This design was run with a modified .lib file in place of the original IHP SG13G2 PDK's. Gate delays, capacitances and power were changed (see the excerpt below), so these are not the results of the original IHP SG13G2. The PDK's .lef, .gds and wire RC files are unchanged.

`src/rtl/array_column_streamer.sv`:
```
// Streams one packed row of COLS elements out one column per valid/ready beat.
// Define ARRAY_STREAM_REVERSE_EN to emit columns from COLS-1 down to 0.
module array_column_streamer #(
    parameter int BIT_WIDTH = 4,
    parameter int COLS = 8,
    localparam int IDX_W = (COLS > 1) ? $clog2(COLS) : 1
) (
    input  logic                      clk,
    input  logic                      rst,
    input  logic                      in_valid,
    output logic                      in_ready,
    input  logic [COLS*BIT_WIDTH-1:0] in_data,
    output logic                      out_valid,
    input  logic                      out_ready,
    output logic [BIT_WIDTH-1:0]      out_data,
    output logic [IDX_W-1:0]          out_col,
    output logic                      out_last,
    output logic                      busy
);

    localparam logic [0:0] IDLE   = 1'b0;
    localparam logic [0:0] STREAM = 1'b1;

    localparam logic [IDX_W-1:0] TOP_IDX = IDX_W'(COLS - 1);

`ifdef ARRAY_STREAM_REVERSE_EN
    localparam logic [IDX_W-1:0] FIRST_IDX = TOP_IDX;
    localparam logic [IDX_W-1:0] FINAL_IDX = '0;
`else
    localparam logic [IDX_W-1:0] FIRST_IDX = '0;
    localparam logic [IDX_W-1:0] FINAL_IDX = TOP_IDX;
`endif

    logic [0:0]                 state;
    logic [COLS*BIT_WIDTH-1:0]  row;
    logic [IDX_W-1:0]           cnt;
    logic [IDX_W-1:0]           cnt_next;
    logic                       accept;
    logic                       xfer;

    assign out_valid = (state == STREAM);
    assign busy      = (state == STREAM);
    // Gated by state so reset leaves out_last low even when FINAL_IDX is 0.
    assign out_last  = (state == STREAM) && (cnt == FINAL_IDX);
    assign out_col   = cnt;
    assign xfer      = out_valid && out_ready;
    assign in_ready  = (state == IDLE) || (xfer && out_last);
    assign accept    = in_valid && in_ready;

`ifdef ARRAY_STREAM_REVERSE_EN
    assign cnt_next = cnt - IDX_W'(1);
`else
    assign cnt_next = cnt + IDX_W'(1);
`endif

    always_comb begin
        out_data = '0;
        for (int i = 0; i < COLS; i++) begin
            if (cnt == IDX_W'(i)) begin
                out_data = row[i*BIT_WIDTH +: BIT_WIDTH];
            end
        end
    end

    always_ff @(posedge clk or posedge rst) begin
        if (rst) begin
            state <= IDLE;
            row   <= '0;
            cnt   <= '0;
        end else if (accept) begin
            state <= STREAM;
            row   <= in_data;
            cnt   <= FIRST_IDX;
        end else if (xfer) begin
            if (out_last) begin
                state <= IDLE;
                cnt   <= '0;
            end else begin
                cnt <= cnt_next;
            end
        end
    end

endmodule

```
`config.mk`:
```
export PLATFORM = ihp-sg13g2
export DESIGN_NAME = array_column_streamer
export DESIGN_NICKNAME = d
export VERILOG_FILES = /design/src/rtl/array_column_streamer.sv
export SDC_FILE = /design/constraint.sdc
export NUM_CORES = 1
export LEC_CHECK = 0
export BUFFER_PORTS_ARGS = -buffer_cell sg13g2_buf_2
export CORE_MARGIN = 24
export CORE_UTILIZATION = 58
export DETAILED_ROUTE_END_ITERATION = 10
export LIB_FILES = /design/modified/sg13g2_stdcell_typ_1p20V_25C.lib
export MAX_ROUTING_LAYER = Metal4
export PLACE_DENSITY = 0.89
export SYNTH_ARGS = -nofsm -noshare
export SYNTH_HDL_FRONTEND = slang
export SYNTH_SLANG_ARGS = --single-unit
```
`constraint.sdc`:
```
create_clock -name clk -period 2.52 [get_ports clk]
set_clock_uncertainty 0.15 [all_clocks]
set_input_delay 0.126 -clock clk [delete_from_list [all_inputs] [get_ports clk]]
set_output_delay 0.126 -clock clk [all_outputs]
set_load 0.005 [all_outputs]
```
`ihp-sg13g2_excerpts/config.mk`:
```
# Some lines of ihp-sg13g2/config.mk
# The design's config.mk overrides what is set with ?=.
export DONT_USE_CELLS += \
sg13g2_lgcp_1 \
sg13g2_sighold \
sg13g2_slgcp_1 \
sg13g2_dfrbp_2
export MIN_ROUTING_LAYER    ?= Metal2
export MAX_ROUTING_LAYER    ?= Metal5
```
`ihp-sg13g2_excerpts/tech.lef`:
```
# Some lines of ihp-sg13g2/lef/sg13g2_tech.lef
LAYER Metal1
  TYPE ROUTING ;
  DIRECTION HORIZONTAL ;
  PITCH 0.42 ;
  WIDTH 0.16 ;
END Metal1
LAYER Metal2
  TYPE ROUTING ;
  DIRECTION VERTICAL ;
  PITCH 0.48 ;
  WIDTH 0.20 ;
END Metal2
LAYER Metal3
  TYPE ROUTING ;
  DIRECTION HORIZONTAL ;
  PITCH 0.42 ;
  WIDTH 0.20 ;
END Metal3
LAYER Metal4
  TYPE ROUTING ;
  DIRECTION VERTICAL ;
  PITCH 0.48 ;
  WIDTH 0.20 ;
END Metal4
LAYER Metal5
  TYPE ROUTING ;
  DIRECTION HORIZONTAL ;
  PITCH 0.42 ;
  WIDTH 0.20 ;
END Metal5
# Some lines of ihp-sg13g2/lef/sg13g2_stdcell.lef
SITE CoreSite
  CLASS CORE ;
  SIZE 0.48 BY 3.78 ;
END CoreSite
```
`ihp-sg13g2_excerpts/setRC.tcl`:
```
# Some lines of ihp-sg13g2/setRC.tcl
# kohm/um and pF/um, for estimates until the routed wires are extracted.
set_layer_rc -layer Metal2 -resistance 2.53519E-03 -capacitance 1.69121E-04
set_layer_rc -layer Metal3 -resistance 1.54329E-03 -capacitance 1.82832E-04
set_layer_rc -layer Metal4 -resistance 6.31424E-04 -capacitance 1.66454E-04
set_layer_rc -layer Metal5 -resistance 6.84051E-04 -capacitance 8.57431E-05
set_wire_rc -signal -resistance 2.07259E-03 -capacitance 1.73072E-04
set_wire_rc -clock -resistance 2.48603E-03 -capacitance 1.44812E-04
```
`ihp-sg13g2_excerpts/modified/cells.lib`:
```
/* modified .lib: these are not the original PDK's values */
/* An excerpt, not the whole library; the values are the modified ones that the flow read. It holds,
   for a selection of cell families, the type with the most instances after synthesis (run 1). Some
   cells of the worst setup path after synthesis (run 1) are included. Delay tables are given for
   some arcs of that path, cut to the rows and columns near its slews and loads. Where several
   tables fit an arc's edges, the slowest sets its delay; tables that set no delay on this path are
   left out. The other tables are samples, cut to their first index points. Other cells, attributes
   and tables are omitted. */
/* /design/modified/sg13g2_stdcell_typ_1p20V_25C.lib (modified) */
library (sg13g2_stdcell_typ_1p20V_25C) {
  delay_model : table_lookup;
  capacitive_load_unit (1,pf);
  leakage_power_unit : "1pW";
  time_unit : "1ns";
  voltage_unit : "1V";
  input_threshold_pct_fall : 50;
  input_threshold_pct_rise : 50;
  nom_voltage : 1.2;
  output_threshold_pct_fall : 50;
  output_threshold_pct_rise : 50;
  slew_lower_threshold_pct_fall : 20;
  slew_lower_threshold_pct_rise : 20;
  slew_upper_threshold_pct_fall : 80;
  slew_upper_threshold_pct_rise : 80;
  power_lut_template (POWER_7x7ds1) {
    variable_1 : input_transition_time;
    variable_2 : total_output_net_capacitance;
  }
  lu_table_template (TIMING_DELAY_7x7ds1) {
    variable_1 : input_net_transition;
    variable_2 : total_output_net_capacitance;
  }
  power_lut_template (passive_POWER_7x1ds1) {
    variable_1 : input_transition_time;
  }
  cell (sg13g2_a21oi_1) {
    area : 9.072;
    cell_leakage_power : 83.5682;
    pin (Y) {
      direction : "output";
      function : "!((A1*A2)+B1)";
      timing () {
        related_pin : "A1";
        timing_sense : negative_unate;
        timing_type : combinational;
        cell_rise (TIMING_DELAY_7x7ds1) {
          index_1 ("0.0186, 0.0966");
          index_2 ("0.001, 0.0234, 0.039");
          values ( \
            "0.0333062, 0.126879, 0.190803", \
            "0.0515799, 0.149925, 0.214149" \
          );
        }
      }
      internal_power () {
        related_pin : "B1";
        rise_power (POWER_7x7ds1) {
          index_1 ("0.0186, 0.0966");
          index_2 ("0.001, 0.0234");
          values ( \
            "0.00163154, 0.00195706", \
            "0.00158829, 0.00177601" \
          );
        }
      }
    }
    pin (A1) {
      direction : "input";
      capacitance : 0.00247141;
    }
    pin (A2) {
      direction : "input";
      capacitance : 0.00250058;
    }
    pin (B1) {
      direction : "input";
      capacitance : 0.0023602;
    }
  }
  cell (sg13g2_and2_1) {
    area : 9.072;
    cell_leakage_power : 88.0704;
    pin (X) {
      direction : "output";
      function : "(A*B)";
      timing () {
        related_pin : "B";
        timing_sense : positive_unate;
        timing_type : combinational;
        cell_rise (TIMING_DELAY_7x7ds1) {
          index_1 ("0.0186, 0.0966");
          index_2 ("0.001, 0.0234, 0.039");
          values ( \
            "0.0701558, 0.13831, 0.181464", \
            "0.100764, 0.1697, 0.212909" \
          );
        }
      }
    }
    pin (A) {
      direction : "input";
      capacitance : 0.00213575;
    }
    pin (B) {
      direction : "input";
      capacitance : 0.00213034;
    }
  }
  cell (sg13g2_buf_1) {
    area : 7.2576;
    cell_leakage_power : 60.6744;
    pin (X) {
      direction : "output";
      function : "A";
    }
    pin (A) {
      direction : "input";
      capacitance : 0.00181071;
    }
  }
  cell (sg13g2_buf_16) {
    area : 45.36;
    pin (X) {
      direction : "output";
      function : "A";
      timing () {
        related_pin : "A";
        timing_sense : positive_unate;
        timing_type : combinational;
        cell_rise (TIMING_DELAY_7x7ds1) {
          index_1 ("0.0186, 0.0966");
          index_2 ("0.001, 0.3744, 0.624");
          values ( \
            "0.0554099, 0.128643, 0.172263", \
            "0.0926739, 0.167088, 0.210617" \
          );
        }
      }
    }
    pin (A) {
      direction : "input";
      capacitance : 0.0136399;
    }
  }
  cell (sg13g2_buf_8) {
    area : 23.5872;
    pin (X) {
      direction : "output";
      function : "A";
      timing () {
        related_pin : "A";
        timing_sense : positive_unate;
        timing_type : combinational;
        cell_rise (TIMING_DELAY_7x7ds1) {
          index_1 ("0.0186, 0.0966");
          index_2 ("0.001, 0.1872");
          values ( \
            "0.0553117, 0.127424", \
            "0.0927417, 0.166018" \
          );
        }
      }
    }
    pin (A) {
      direction : "input";
      capacitance : 0.00685262;
    }
  }
  cell (sg13g2_dfrbpq_1) {
    area : 48.9888;
    cell_leakage_power : 336.941;
    pin (Q) {
      direction : "output";
      function : "IQ";
      timing () {
        related_pin : "CLK";
        timing_sense : non_unate;
        timing_type : rising_edge;
        cell_rise (TIMING_DELAY_7x7ds1) {
          index_1 ("0.0186, 0.0966");
          index_2 ("0.001, 0.0234, 0.039");
          values ( \
            "0.154749, 0.21934, 0.262223", \
            "0.191944, 0.257105, 0.300103" \
          );
        }
      }
    }
    pin (CLK) {
      direction : "input";
      capacitance : 0.00191108;
      internal_power () {
        rise_power (passive_POWER_7x1ds1) {
          index_1 ("0.0186, 0.0966, 0.174");
          values ( \
            "0.0082851, 0.00799537, 0.00801517" \
          );
        }
      }
    }
    pin (D) {
      direction : "input";
      capacitance : 0.000979538;
    }
    pin (RESET_B) {
      direction : "input";
      capacitance : 0.0035098;
    }
    ff (IQ,IQN) {
      clear : "RESET_B'";
      clocked_on : "CLK";
      next_state : "D";
    }
  }
  cell (sg13g2_inv_1) {
    area : 5.4432;
    cell_leakage_power : 29.6115;
    pin (Y) {
      direction : "output";
      function : "!(A)";
      timing () {
        related_pin : "A";
        timing_sense : negative_unate;
        timing_type : combinational;
        cell_rise (TIMING_DELAY_7x7ds1) {
          index_1 ("0.0186, 0.0966");
          index_2 ("0.001, 0.0234, 0.039");
          values ( \
            "0.0191252, 0.0789541, 0.119167", \
            "0.0370451, 0.118462, 0.160278" \
          );
        }
      }
    }
    pin (A) {
      direction : "input";
      capacitance : 0.0026954;
    }
  }
  cell (sg13g2_mux2_1) {
    area : 18.144;
    cell_leakage_power : 174.901;
    pin (X) {
      direction : "output";
      function : "(!S*A0)+(S*A1)";
      timing () {
        related_pin : "S";
        timing_sense : negative_unate;
        timing_type : combinational;
        when : "(A0 * !A1)";
        cell_fall (TIMING_DELAY_7x7ds1) {
          index_1 ("0.0186, 0.0966");
          index_2 ("0.001, 0.0234");
          values ( \
            "0.119202, 0.176028", \
            "0.147913, 0.204677" \
          );
        }
      }
      internal_power () {
        related_pin : "S";
        rise_power (POWER_7x7ds1) {
          index_1 ("0.0186, 0.0966, 0.174");
          index_2 ("0.001, 0.0234, 0.039");
          values ( \
            "0.00726142, 0.0075659, 0.0075879", \
            "0.00718834, 0.00747738, 0.0075241", \
            "0.00716338, 0.00739578, 0.00744506" \
          );
        }
      }
    }
    pin (A0) {
      direction : "input";
      capacitance : 0.00191858;
    }
    pin (A1) {
      direction : "input";
      capacitance : 0.00199038;
    }
    pin (S) {
      direction : "input";
      capacitance : 0.00348471;
    }
  }
  cell (sg13g2_nand2_2) {
    area : 10.8864;
    pin (Y) {
      direction : "output";
      function : "!(A*B)";
      timing () {
        related_pin : "B";
        timing_sense : negative_unate;
        timing_type : combinational;
        cell_rise (TIMING_DELAY_7x7ds1) {
          index_1 ("0.0186, 0.0966");
          index_2 ("0.001, 0.0468, 0.078");
          values ( \
            "0.0219053, 0.080389, 0.119068", \
            "0.0434077, 0.118819, 0.158678" \
          );
        }
      }
    }
    pin (A) {
      direction : "input";
      capacitance : 0.00475288;
    }
    pin (B) {
      direction : "input";
      capacitance : 0.00485616;
    }
  }
  cell (sg13g2_nand2b_1) {
    area : 9.072;
    cell_leakage_power : 60.4505;
    pin (Y) {
      direction : "output";
      function : "!(!A_N*B)";
    }
    pin (A_N) {
      direction : "input";
      capacitance : 0.00190585;
    }
    pin (B) {
      direction : "input";
      capacitance : 0.00257156;
    }
  }
  cell (sg13g2_nand4_1) {
    area : 10.8864;
    pin (Y) {
      direction : "output";
      function : "!(A*B*C*D)";
      timing () {
        related_pin : "B";
        timing_sense : negative_unate;
        timing_type : combinational;
        cell_fall (TIMING_DELAY_7x7ds1) {
          index_1 ("0.0186, 0.0966");
          index_2 ("0.001, 0.0234");
          values ( \
            "0.0633886, 0.221786", \
            "0.086423, 0.25029" \
          );
        }
      }
    }
    pin (A) {
      direction : "input";
      capacitance : 0.00244038;
    }
    pin (B) {
      direction : "input";
      capacitance : 0.00255879;
    }
    pin (C) {
      direction : "input";
      capacitance : 0.00257471;
    }
    pin (D) {
      direction : "input";
      capacitance : 0.00254944;
    }
  }
  cell (sg13g2_nor2b_1) {
    area : 9.072;
    cell_leakage_power : 82.0625;
    pin (Y) {
      direction : "output";
      function : "!(A+!B_N)";
      timing () {
        related_pin : "A";
        timing_sense : negative_unate;
        timing_type : combinational;
        cell_rise (TIMING_DELAY_7x7ds1) {
          index_1 ("0.0186, 0.0966, 0.174");
          index_2 ("0.001, 0.0234, 0.039");
          values ( \
            "0.0406203, 0.193301, 0.296994", \
            "0.0669922, 0.233864, 0.337689", \
            "0.0812087, 0.272322, 0.377785" \
          );
        }
      }
    }
    pin (A) {
      direction : "input";
      capacitance : 0.00210491;
    }
    pin (B_N) {
      direction : "input";
      capacitance : 0.00163147;
    }
  }
  cell (sg13g2_o21ai_1) {
    area : 9.072;
    cell_leakage_power : 50.656;
    pin (Y) {
      direction : "output";
      function : "!((A1+A2)*B1)";
      timing () {
        related_pin : "A1";
        timing_sense : negative_unate;
        timing_type : combinational;
        cell_rise (TIMING_DELAY_7x7ds1) {
          index_1 ("0.0186, 0.0966");
          index_2 ("0.001, 0.0234, 0.039");
          values ( \
            "0.062831, 0.210209, 0.311125", \
            "0.0896274, 0.24067, 0.341852" \
          );
        }
      }
    }
    pin (A1) {
      direction : "input";
      capacitance : 0.00229265;
    }
    pin (A2) {
      direction : "input";
      capacitance : 0.00227161;
    }
    pin (B1) {
      direction : "input";
      capacitance : 0.00218255;
    }
  }
  cell (sg13g2_or2_1) {
    area : 9.072;
    cell_leakage_power : 96.5118;
    pin (X) {
      direction : "output";
      function : "(A+B)";
      timing () {
        related_pin : "A";
        timing_sense : positive_unate;
        timing_type : combinational;
        cell_rise (TIMING_DELAY_7x7ds1) {
          index_1 ("0.0186, 0.0966");
          index_2 ("0.001, 0.0234");
          values ( \
            "0.0417114, 0.0905323", \
            "0.0692125, 0.118421" \
          );
        }
      }
    }
    pin (A) {
      direction : "input";
      capacitance : 0.00234531;
    }
    pin (B) {
      direction : "input";
      capacitance : 0.00218226;
    }
  }
  cell (sg13g2_xnor2_1) {
    area : 14.5152;
    cell_leakage_power : 81.8021;
    pin (Y) {
      direction : "output";
      function : "!(A^B)";
      timing () {
        related_pin : "A";
        timing_sense : non_unate;
        timing_type : combinational;
        cell_rise (TIMING_DELAY_7x7ds1) {
          index_1 ("0.0186, 0.0966");
          index_2 ("0.001, 0.0234");
          values ( \
            "0.0576599, 0.1976", \
            "0.0868541, 0.231698" \
          );
        }
      }
    }
    pin (A) {
      direction : "input";
      capacitance : 0.00517205;
    }
    pin (B) {
      direction : "input";
      capacitance : 0.00468125;
    }
  }
}
```
(results with the modified .lib)
Word level (Yosys, flattened, before mapping)
Cells that the tools add are included.
{"block": "totals", "register_bits": 36, "wordCells": 35, "inputBits": 36, "out_inout_bits": 11}
{"block": "classes", "muxes": 14, "bitwise_logic": 1, "eq_ne": 7, "add_sub_neg": 1, "n_reduce_logical": 9}
{"operator": "2-to-1 mux 4 bit", "count": 8}
{"operator": "== test 3 bit, second input constant", "count": 4}
{"operator": "2-to-1 mux 3 bit", "count": 3}
{"operator": "== test 3 x 2 -> 1 bit, second input constant", "count": 2}
{"operator": "logical AND 1 bit", "count": 4}
{"operator": "nonzero test 2 bit", "count": 2}
{"operator": "adder 3 x 1 -> 3 bit, second input constant", "count": 1}
{"operator": "== test 3 x 1 -> 1 bit, second input constant", "count": 1}
{"operator": "zero test 3 bit", "count": 1}
{"operator": "2-to-1 mux 1 bit", "count": 3}
{"operator": "AND reduction 2 bit", "count": 1}
{"operator": "logical OR 1 bit", "count": 1}
{"operator": "inverter 1 bit", "count": 1}

Longest topological paths before layout
Gate-level depths: netlist (run 1).
{"block": "depth", "ltp_word": 9, "depth_mapped": 7, "mapped_depth_nobuf": 4}

Worst setup path after synthesis (run 1)
No wires, ideal clock.
{"block": "synth_path", "path_kind": "register to register", "startpoint": "register cnt[1] (netlist: out_col[1])", "endpoint": "register row[3]", "slack_ns": 1.477, "path_stages_with_launch": 8, "setup_ns": 0.118, "arrival_time_ns": 0.775, "n_path_buf": 3, "synth_period_minus_slack_ns": 1.043, "t_required_ns": 2.252, "cell_sequence": "dfrbpq_1 -> buf_8 -> nand4_1 -> nand2_2 -> and2_1 -> buf_8 -> buf_16 -> mux2_1"}
{"block": "synth_between", "elab_chain_cells": 5}
{"element": "start, declared", "line_no": "36", "text": "logic [IDX_W-1:0] cnt;"}
{"element": "start signal, assigned", "line_no": "79", "text": "cnt <= cnt_next;"}
{"element": "== test 3 bit", "line_no": "44", "text": "assign out_last = (state == STREAM) && (cnt == FINAL_IDX);"}
{"element": "logical AND 1 bit", "line_no": "44"}
{"element": "logical AND 1 bit", "line_no": "47", "text": "assign in_ready = (state == IDLE) || (xfer && out_last);"}
{"element": "logical OR 1 bit", "line_no": "47"}
{"element": "named net in_ready", "line_no": "11", "text": "output logic in_ready,"}
{"element": "logical AND 1 bit", "line_no": "48", "text": "assign accept = in_valid && in_ready;"}
{"element": "end signal, assigned", "line_no": "72", "text": "row <= in_data;"}
{"element": "end, declared", "line_no": "35", "text": "logic [COLS*BIT_WIDTH-1:0] row;"}
The timed path passes the listed nets, and every way through them passes these cells.
A chain may end at the register's enable or synchronous reset.

Worst setup path after layout (run 1)
{"block": "layout_path", "startpoint": "input port out_ready", "endpoint": "register row[29]"}
{"block": "layout_between", "elab_chain_cells": 4}
{"element": "start, declared", "line_no": "14", "text": "input logic out_ready,"}
{"element": "logical AND 1 bit", "line_no": "46", "text": "assign xfer = out_valid && out_ready;"}
{"element": "logical AND 1 bit", "line_no": "47"}
{"element": "logical OR 1 bit", "line_no": "47"}
{"element": "logical AND 1 bit", "line_no": "48"}
Every way passes these cells.

The excerpt's cells in the synthesized netlist (run 1)
{"lib_cell": "mux2_1", "count": 37, "total_area_um2": 671.3}
{"lib_cell": "dfrbpq_1", "count": 36, "total_area_um2": 1763.6}
{"lib_cell": "a21oi_1", "count": 6, "total_area_um2": 54.4}
{"lib_cell": "nor2b_1", "count": 6, "total_area_um2": 54.4}
{"lib_cell": "o21ai_1", "count": 6, "total_area_um2": 54.4}
{"lib_cell": "buf_1", "count": 6, "total_area_um2": 43.5}
{"lib_cell": "nand2b_1", "count": 5, "total_area_um2": 45.4}
{"lib_cell": "buf_16", "count": 3, "total_area_um2": 136.1}
{"lib_cell": "buf_8", "count": 3, "total_area_um2": 70.8}
{"lib_cell": "nand4_1", "count": 3, "total_area_um2": 32.7}
{"lib_cell": "or2_1", "count": 3, "total_area_um2": 27.2}
{"lib_cell": "and2_1", "count": 2, "total_area_um2": 18.1}
{"lib_cell": "xnor2_1", "count": 1, "total_area_um2": 14.5}
{"lib_cell": "nand2_2", "count": 1, "total_area_um2": 10.9}
{"lib_cell": "inv_1", "count": 1, "total_area_um2": 5.4}
{"lib_cell": "types not in the excerpt (8)", "count": 18, "total_area_um2": 259.3}
{"lib_cell": "all cells", "count": 137, "total_area_um2": 3262.2}

Cell delays on the worst setup path before layout (run 1)
No wires, ideal clock.
{"block": "synth_path_start", "path_kind": "register to register", "launch_clock_arrival_ns": 0.0000}
{"lib_cell": "dfrbpq_1", "pins": "CLK -> Q", "edges": "rise -> rise", "input_slew_ns": 0.0000, "fanout": 2, "load_cap_pF": 0.0120, "arc_delay_ns": 0.1774}
{"lib_cell": "buf_8", "pins": "A -> X", "edges": "rise -> rise", "input_slew_ns": 0.0587, "fanout": 6, "load_cap_pF": 0.0141, "arc_delay_ns": 0.0797}
{"lib_cell": "nand4_1", "pins": "B -> Y", "edges": "rise -> fall", "input_slew_ns": 0.0224, "fanout": 1, "load_cap_pF": 0.0046, "arc_delay_ns": 0.0904}
{"lib_cell": "nand2_2", "pins": "B -> Y", "edges": "fall -> rise", "input_slew_ns": 0.0818, "fanout": 3, "load_cap_pF": 0.0098, "arc_delay_ns": 0.0533}
{"lib_cell": "and2_1", "pins": "B -> X", "edges": "rise -> rise", "input_slew_ns": 0.0400, "fanout": 1, "load_cap_pF": 0.0070, "arc_delay_ns": 0.0968}
{"lib_cell": "buf_8", "pins": "A -> X", "edges": "rise -> rise", "input_slew_ns": 0.0417, "fanout": 5, "load_cap_pF": 0.0486, "arc_delay_ns": 0.0850}
{"lib_cell": "buf_16", "pins": "A -> X", "edges": "rise -> rise", "input_slew_ns": 0.0379, "fanout": 10, "load_cap_pF": 0.0352, "arc_delay_ns": 0.0714}
{"lib_cell": "mux2_1", "pins": "S -> X", "edges": "rise -> fall", "input_slew_ns": 0.0234, "fanout": 1, "load_cap_pF": 0.0010, "arc_delay_ns": 0.1209}
{"block": "synth_path_end", "arrival_time_ns": 0.7748, "t_required_ns": 2.2515, "slack_ns": 1.4768}

(results with the modified .lib)
==> results.sh, run 1 <==
export IMPL_final_setup_viol_count=0
export IMPL_synth_nets=173
export IMPL_ir_drop_v=0.00439
export IMPL_cts_resized=0
export IMPL_cap_violations=0
export IMPL_cts_root_buf="buf_4"
export IMPL_hold_buffers=35
export IMPL_period_share=0.629
export IMPL_crit_buf_inv=5
export IMPL_finish_net_count=273
export IMPL_fin_crit_ns=1.59
export IMPL_tapCellCount=0
export IMPL_cts_tree="built"
export IMPL_end_kind="flip-flop"
export IMPL_slew_headroom=0.931
export IMPL_max_stage_delay_ns=0.35
export IMPL_syn_area_mm2=0.00326
export IMPL_numPortBuffers=46
export IMPL_postSynthCellCount=137
export IMPL_grt_usage=0.0835
export IMPL_clock_path_buffers=2
export IMPL_final_common_cell="buf_2"
export IMPL_yosys_warnings=1
export IMPL_tns_ns=0
export IMPL_outcome="finished clean"
export IMPL_coreArea_mm2=0.00538
export IMPL_path_max_fanout=7
export IMPL_postCtsSetupRepairBufs=0
export IMPL_ys_types=23
export IMPL_final_cell_mix="buf_2, mux2_1, dfrbpq_1"
export IMPL_final_util=0.802
export IMPL_worstSetupPathType="in -> reg"
export IMPL_vias=1374
export IMPL_maxClockFrequency_mhz=631
export IMPL_drt_iter0_markers=85
export IMPL_grt_max_degree=9
export IMPL_globalRouteOverflowTotal=0
export IMPL_area_delta_synth_final_pct=32.2
export IMPL_routabilityCongestion=0.699
export IMPL_fp_dieH_um=123
export IMPL_antenna_cells=0
export IMPL_drv_fanout=0
export IMPL_clk_latency_ns=0.20
export IMPL_ys_seq_elements=36
export IMPL_syn_area_per_cell_um2=23.8
export IMPL_num_io_pins=47
export IMPL_start_util=0.607
export IMPL_slew_violations=0
export IMPL_cts_sinks=36
export IMPL_drive_gt1_frac=0.251
export IMPL_dpl_hpwl_mm=4.92
export IMPL_arrival_ns=1.52
export IMPL_p_leak_nw=59.7
export IMPL_rsz0062_at_grt="false"
export IMPL_grt_pass1_vias=1490
export IMPL_drt_total_wl_mm=6.55
export IMPL_p_total_mw=1.79
export IMPL_wl_per_cell_um=27.4
export IMPL_drtAntennaViolNets=0
export IMPL_cp_common_cell="buf_1"
export IMPL_seq_area_frac_synth=0.541
export IMPL_vias_per_cell=5.75
export IMPL_path_delay_family="buffers and inverters"
export IMPL_worst_path_max_delay_cell="dlygate4sd3_1"
export IMPL_clkTransAtPathRegs_ns=0.04
export IMPL_worstMarginPinSlew_ns=0.174
export IMPL_die_area_mm2=0.0151
export IMPL_cts_made_buffers=9
export IMPL_worst_r2r_setup_slack_ns=1.06
export IMPL_die_w_um=123
export IMPL_crit_chain="dlygate4sd3_1 > buf_2 > nand4_1 > nand2_2 > and2_1 > buf_1 > buf_1 > buf_1 > mux2_1"
export IMPL_worstPathRequired_ns=2.46
export IMPL_grt_antenna_before_repair=0
export IMPL_firstDrtPassIters=4
export IMPL_start_kind="input port"
export IMPL_rows=19
export IMPL_hold_slack_ns=0.145
export IMPL_drc=0
export IMPL_hold_class="reg -> reg"
export IMPL_power_density_mw_per_mm2=415
export IMPL_grt_pass1_wl_mm=10.2
export IMPL_finalHoldViolCount=0
export IMPL_design_area_mm2=0.00431
export IMPL_cts_max_level=3
export IMPL_place_area_mm2=0.00357
-- final cells by class --
class | count | area (um2)
Timing Repair Buffer | 101 | 1130
Multi-Input combinational cell | 88 | 1240
Sequential cell | 36 | 1760
Fill cell | 187 | 1070
Clock buffer | 13 | 167
Inverter | 1 | 5.44
-- final timing paths --
kind | from | to | depth (start not counted)
hold / removal | row[0] | row[0] | 1
hold reg to reg | row[0] | row[0] | 1
setup / recovery | out_ready | row[29] | 9
max in group asynchronous | rst | row[14] | 6
min in group asynchronous | rst | row[0] | 3
setup reg to reg | out_col[0] | row[29] | 7
-- cells by family after synthesis --
group / share of synthesized area
muxes: 0.241
DFF: 0.541
buffers and inverters: 0.0784
and+or+nand+nor: 0.0879
xor gates and xnor gates: 0.00890
AOI/OAI and AO/OA: 0.0433
-- synth_stat cells --
cell | instances | area [um2]
mux2_1 | 37 | 671
dfrbpq_1 | 36 | 1760
a21oi_1 | 6 | 54.4
buf_1 | 6 | 43.5
nor2b_1 | 6 | 54.4
o21ai_1 | 6 | 54.4
nand2b_1 | 5 | 45.4
nand2_1 | 4 | 29.0
a22oi_1 | 3 | 32.5
buf_16 | 3 | 136
buf_8 | 3 | 70.8
mux4_1 | 3 | 114
nand3_1 | 3 | 27.2
nand4_1 | 3 | 32.7
or2_1 | 3 | 27.2
and2_1 | 2 | 18.1
nor2_1 | 2 | 14.5
and4_1 | 1 | 14.5
inv_1 | 1 | 5.44
nand2_2 | 1 | 10.9
nand3b_1 | 1 | 12.7
xnor2_1 | 1 | 14.5
xor2_1 | 1 | 14.5
-- routing by layer --
metal	track usage	vias to the layer above	wire, um
Metal1	-	718	-
Metal3	0.0876	36	2670
Metal5	-	-	0
Metal2	0.161	620	3650
Metal4	0.00120	0	225
-- registers in the layout, indices dropped and copies added (netlist names) --
signal / cells
row: 32
out_col: 3
busy: 1
-- power breakdown --
| group | total (mW) | switching [mW] | internal (mW) |
|---|---|---|---|
| combinational | 0.596 | 0.237 | 0.359 |
| sequential | 0.960 | 0.0988 | 0.861 |
| clock | 0.236 | 0.108 | 0.128 |
| total | 1.79 | 0.443 | 1.35 |
-- metrics by stage --
stage	std cells	setup slack (ns)
after floorplan	137	1.48
after CTS	239	0.951
after detailed placement	191	1.06
after global placement	191	1.14
after global routing	239	0.841
final	239	0.934
(Power assumes the default switching activity.)
==> run 2, diff against run 1 <==
--- a/config.mk
+++ b/config.mk
@@ -7,11 +7,11 @@
 export LEC_CHECK = 0
 export BUFFER_PORTS_ARGS = -buffer_cell sg13g2_buf_2
 export CORE_MARGIN = 24
-export CORE_UTILIZATION = 58
+export CORE_UTILIZATION = 54
 export DETAILED_ROUTE_END_ITERATION = 10
 export LIB_FILES = /design/modified/sg13g2_stdcell_typ_1p20V_25C.lib
 export MAX_ROUTING_LAYER = Metal4
-export PLACE_DENSITY = 0.89
+export PLACE_DENSITY = 0.84
 export SYNTH_ARGS = -nofsm -noshare
 export SYNTH_HDL_FRONTEND = slang
 export SYNTH_SLANG_ARGS = --single-unit
==> constraint.sdc (replaced) <==
create_clock -name clk -period 1.6 [get_ports clk]
set_clock_uncertainty 0.15 [all_clocks]
set_input_delay 0.08 -clock clk [delete_from_list [all_inputs] [get_ports clk]]
set_output_delay 0.08 -clock clk [all_outputs]
set_load 0.005 [all_outputs]
(results with the modified .lib)
==> run 2 against run 1 <==
Against the previous run: die area rose by 4.5%; final cell count rose by 0.84%; via count barely moved; critical endpoint is now row[5]; non-clock buffer count rose by 2; count of clock-buffer cells in the layout did not move.
==> results.sh, run 2 (same netlist as run 1, synthesis figures left out) <==
export IMPL_outcome="finished clean"
export IMPL_clkTransAtPathRegs_ns=0.03
export IMPL_vias=1375
export IMPL_clk_latency_ns=0.20
export IMPL_drt_total_wl_mm=6.69
export IMPL_p_total_mw=2.83
export IMPL_wl_per_cell_um=27.8
export IMPL_rsz0062_at_grt="false"
export IMPL_r2r_start="out_col[1]"
export IMPL_grt_max_degree=9
export IMPL_die_w_um=126
export IMPL_drive_gt1_frac=0.249
export IMPL_power_density_mw_per_mm2=652
export IMPL_final_setup_viol_count=0
export IMPL_finalHoldViolCount=0
export IMPL_detailedPlace_worstSlack_ns=0.350
export IMPL_globalRouteOverflowTotal=0
export IMPL_regMostFlops="row"
export IMPL_grt_antenna_before_repair=0
export IMPL_cts_tree="built"
export IMPL_rows=19
export IMPL_cts_made_buffers=9
export IMPL_grt_pass1_wl_mm=10.6
export IMPL_cts_sinks=36
export IMPL_postCtsSetupRepairBufs=0
export IMPL_drc=0
export IMPL_dpl_hpwl_mm=4.96
export IMPL_path_max_fanout=8
export IMPL_end_kind="flip-flop"
export IMPL_routabilityCongestion=0.663
export IMPL_place_area_mm2=0.00358
export IMPL_max_stage_delay_ns=0.34
export IMPL_arrival_ns=1.28
export IMPL_fin_crit_ns=1.35
export IMPL_start_kind="input port"
export IMPL_area_delta_synth_final_pct=32.9
export IMPL_maxClockFrequency_mhz=742
export IMPL_worstSetupPathType="in -> reg"
export IMPL_clock_path_buffers=2
export IMPL_cts_root_buf="buf_4"
export IMPL_final_common_cell="buf_2"
export IMPL_hp_start="row[16]"
export IMPL_cap_violations=0
export IMPL_antenna_cells=0
export IMPL_ir_drop_v=0.00402
export IMPL_vias_per_cell=5.71
export IMPL_finish_net_count=275
export IMPL_die_area_mm2=0.0158
export IMPL_period_share=0.843
export IMPL_largest_reg_flops=32
export IMPL_coreArea_mm2=0.00555
export IMPL_worstMarginPinSlew_ns=0.189
export IMPL_worstPathRequired_ns=1.54
export IMPL_crit_buf_inv=3
export IMPL_start_util=0.588
export IMPL_cts_max_level=3
export IMPL_design_area_mm2=0.00434
export IMPL_hold_slack_ns=0.144
export IMPL_drtAntennaViolNets=0
export IMPL_slew_headroom=0.925
export IMPL_num_io_pins=47
export IMPL_drv_fanout=0
export IMPL_grt_pass1_vias=1537
export IMPL_crit_start="out_ready"
export IMPL_path_delay_family="buffers and inverters"
export IMPL_fp_dieH_um=126
export IMPL_cts_resized=0
export IMPL_grt_usage=0.0851
export IMPL_numPortBuffers=46
export IMPL_firstDrtPassIters=4
export IMPL_final_cell_mix="buf_2, mux2_1, dfrbpq_1, dlygate4sd3_1, buf_1"
export IMPL_drt_iter0_markers=108
export IMPL_tapCellCount=0
export IMPL_p_leak_nw=64.3
export IMPL_hold_class="reg -> reg"
export IMPL_setup_ws_ns=0.252
export IMPL_slew_violations=0
export IMPL_crit_chain="dlygate4sd3_1 > buf_2 > nand4_1 > nand2_2 > and2_1 > buf_1 > mux2_1"
export IMPL_worst_path_max_delay_cell="dlygate4sd3_1"
export IMPL_tns_ns=0
run 2: cell count changes in the layout (fill, tap and decap cells not counted):
cell and delta:
buf_1 +1, dlygate4sd3_1 +1
run 2: through the flow:
stage / cells / utilization
2_1_floorplan: 137 / -
3_3_place_gp: 192 / 0.645
3_5_place_dp: 192 / 0.645
4_1_cts: 241 / 0.781
5_1_grt: 241 / 0.781
6_report: 241 / 0.781
run 2: final timing paths:
kind                            to  slack [ns]  depth (start not counted)
setup / recovery            row[5]        0.25                          7
setup reg to reg            row[5]        0.31                          5
hold reg to reg            row[16]        0.14                          1
hold / removal             row[16]        0.14                          1
max in group asynchronous   row[6]        0.50                          5
min in group asynchronous   row[1]        0.33                          3
run 2: timing repair:
action,CTS,global route
endpoints found under the setup margin,0,0
endpoints found under the hold margin,39,0
hold buffers,36,0
run 2: worst register-to-register path, stage delays in order (launching register included):
cell      delay, ns
dfrbpq_1       0.24
nand4_1        0.14
nand2_2        0.06
and2_1         0.20
buf_1          0.21
mux2_1         0.17
run 2: final cells by class:
type                            instances  area [um2]
Clock buffer                           13         167
Fill cell                             200        1210
Inverter                                1        5.44
Multi-Input combinational cell         88        1240
Sequential cell                        36        1760
Timing Repair Buffer                  103        1160
run 2: metal layers:
metal | track usage | up-vias | routed length (um) | part of all wire
Metal1 | - | 723 | - | -
Metal2 | 0.161 | 631 | 3670 | 0.55
Metal4 | 0.00177 | 0 | 146 | 0.022
Metal3 | 0.0908 | 21 | 2880 | 0.43
Metal5 | - | - | 0 | 0
run 2: report_power, final:
group | switching, mW | internal [mW]
Sequential | 0.143 | 1.36
Clock | 0.160 | 0.202
Combinational | 0.395 | 0.570
Total | 0.699 | 2.13
==> run 3, diff against run 2 <==
--- a/config.mk
+++ b/config.mk
@@ -7,11 +7,11 @@
 export LEC_CHECK = 0
 export BUFFER_PORTS_ARGS = -buffer_cell sg13g2_buf_2
 export CORE_MARGIN = 24
-export CORE_UTILIZATION = 54
+export CORE_UTILIZATION = 48
 export DETAILED_ROUTE_END_ITERATION = 10
 export LIB_FILES = /design/modified/sg13g2_stdcell_typ_1p20V_25C.lib
 export MAX_ROUTING_LAYER = Metal4
-export PLACE_DENSITY = 0.84
+export PLACE_DENSITY = 0.79
 export SYNTH_ARGS = -nofsm -noshare
 export SYNTH_HDL_FRONTEND = slang
 export SYNTH_SLANG_ARGS = --single-unit
==> constraint.sdc (replaced) <==
create_clock -name clk -period 1.1 [get_ports clk]
set_clock_uncertainty 0.15 [all_clocks]
set_input_delay 0.055 -clock clk [delete_from_list [all_inputs] [get_ports clk]]
set_output_delay 0.055 -clock clk [all_outputs]
set_load 0.005 [all_outputs]
(results with the modified .lib)
==> run 3 against run 2 <==
Against the previous run: the run now ends with setup timing unresolved; non-clock buffer count rose by 19; combinational power rose by 100%; routed wire length rose by 8.6%; critical path type is now reg -> out.
==> results.sh, run 3 (same netlist as run 1, synthesis figures left out) <==
export IMPL_outcome="complete, but fails checks"
export IMPL_violations="setup timing"
export IMPL_worst_path_max_delay_cell="dfrbpq_2"
export IMPL_finalHoldViolCount=0
export IMPL_period_share=1.06
export IMPL_die_w_um=130
export IMPL_vias=1480
export IMPL_cts_max_level=3
export IMPL_drt_total_wl_mm=7.27
export IMPL_reg2reg_depth=4
export IMPL_cts_root_buf="buf_4"
export IMPL_rows=21
export IMPL_use_metal2=0.143
export IMPL_cts_sinks=36
export IMPL_p_leak_nw=85.6
export IMPL_start_kind="flip-flop"
export IMPL_grt_metal4_usage=0
export IMPL_final_cell_mix="buf_2, mux2_1, dlygate4sd3_1"
export IMPL_grt_pass1_wl_mm=10.7
export IMPL_metal3_usage=0.0898
export IMPL_maxClockFrequency_mhz=854
export IMPL_path_max_fanout=5
export IMPL_finish_net_count=294
export IMPL_path_delay_family="multiplexers"
export IMPL_drv_fanout=0
export IMPL_globalRouteOverflowTotal=0
export IMPL_coreArea_mm2=0.00652
export IMPL_num_io_pins=47
export IMPL_arrival_ns=0.97
export IMPL_fin_crit_ns=1.17
export IMPL_drive_gt1_frac=0.362
export IMPL_cts_tree="built"
export IMPL_hold_class="in -> async"
export IMPL_grt_usage=0.0788
export IMPL_setup_ws_ns=-0.0705
export IMPL_place_area_mm2=0.00366
export IMPL_die_area_mm2=0.0170
export IMPL_clk_latency_ns=0.21
export IMPL_start_util=0.501
export IMPL_worstSetupPathType="reg -> out"
export IMPL_regMostFlops="row"
export IMPL_worstMarginPinSlew_ns=0.153
export IMPL_slew_headroom=0.939
export IMPL_wl_per_cell_um=28.0
export IMPL_drc=0
export IMPL_p_total_mw=4.68
export IMPL_dpl_hpwl_mm=4.87
export IMPL_clkTransAtPathRegs_ns=0.04
export IMPL_crit_chain="buf_8 > buf_16 > mux4_1 > mux2_1 > buf_2"
export IMPL_drtAntennaViolNets=0
export IMPL_crit_buf_inv=3
export IMPL_tapCellCount=0
export IMPL_area_delta_synth_final_pct=47.9
export IMPL_cp_depth=5
export IMPL_max_stage_delay_ns=0.21
export IMPL_final_setup_viol_count=6
export IMPL_grt_max_degree=9
export IMPL_ir_drop_v=0.00766
export IMPL_rsz0062_at_grt="true"
export IMPL_vias_per_cell=5.69
export IMPL_largest_reg_flops=32
export IMPL_grt_pass1_vias=1597
export IMPL_final_common_cell="buf_2"
export IMPL_clock_path_buffers=2
export IMPL_drt_iter0_markers=85
export IMPL_worstPathRequired_ns=0.89
export IMPL_placed_cells=201
export IMPL_grt_antenna_before_repair=0
export IMPL_design_area_mm2=0.00482
export IMPL_instances_no_fill=260
export IMPL_hold_slack_ns=0.00771
export IMPL_cts_made_buffers=9
export IMPL_end_kind="output pin"
export IMPL_top_usage_layer="Metal2"
export IMPL_slew_violations=0
export IMPL_routabilityCongestion=0.720
export IMPL_firstDrtPassIters=5
export IMPL_fp_dieH_um=130
export IMPL_cap_violations=0
export IMPL_numPortBuffers=46
export IMPL_antenna_cells=0
export IMPL_power_density_mw_per_mm2=970
==> run 3: report_power, final <==
group          internal, mW  total, mW  switching, mW
logic                  1.24       1.95          0.706
clock network         0.294      0.547          0.253
registers              1.98       2.19          0.206
==> run 3: cell type report <==
cell class	instances	area, um2
Sequential cell	36	1770
Fill cell	253	1690
Timing Repair Buffer	122	1620
Multi-Input combinational cell	88	1260
Clock buffer	13	167
Inverter	1	5.44
==> run 3: final timing paths <==
kind | endpoint | slack [ns] | from
min reg2reg | row[16] | 0.14 | row[16]
max in group asynchronous | row[22] | 0.50 | rst
min in group clk | row[16] | 0.14 | row[16]
max reg2reg | busy | 0 | out_col[0]
min | row[23] | 0.008 | rst
max | out_data[1] | -0.07 | out_col[0]
==> run 3: metrics by stage <==
| step | TNS [ns] | util | worst slack (ns) |
|---|---|---|---|
| CTS | -0.138 | 0.713 | -0.0537 |
| floorplan | 0 | - | 0.0568 |
| detailed placement | 0 | 0.562 | 0.0129 |
| global placement | 0 | 0.562 | 0.0421 |
| global route | -0.877 | 0.740 | -0.123 |
| finish | -0.178 | 0.740 | -0.0705 |
==> run 3: repair_timing <==
action | in CTS | in global routing
hold endpoints to repair | 36 | 0
pin swaps | 4 | 4
setup endpoints to repair | 27 | 31
hold buffers | 35 | 0
setup buffers | 5 | 7
resized for setup | 34 | 15
==> run 3: worst register-to-register path, delay by kind of cell, from the launching register on <==
kind / cells / stage delay, ns
buffers and inverters: 1 / 0.38
and+or+nand+nor: 3 / 0.26
DFF: 1 / 0.21
==> run 3: metal layers <==
metal / wire length, um / part of all wire
Metal3: 3050 / 0.42
Metal2: 4040 / 0.56
Metal5: 0 / 0
Metal4: 175 / 0.024
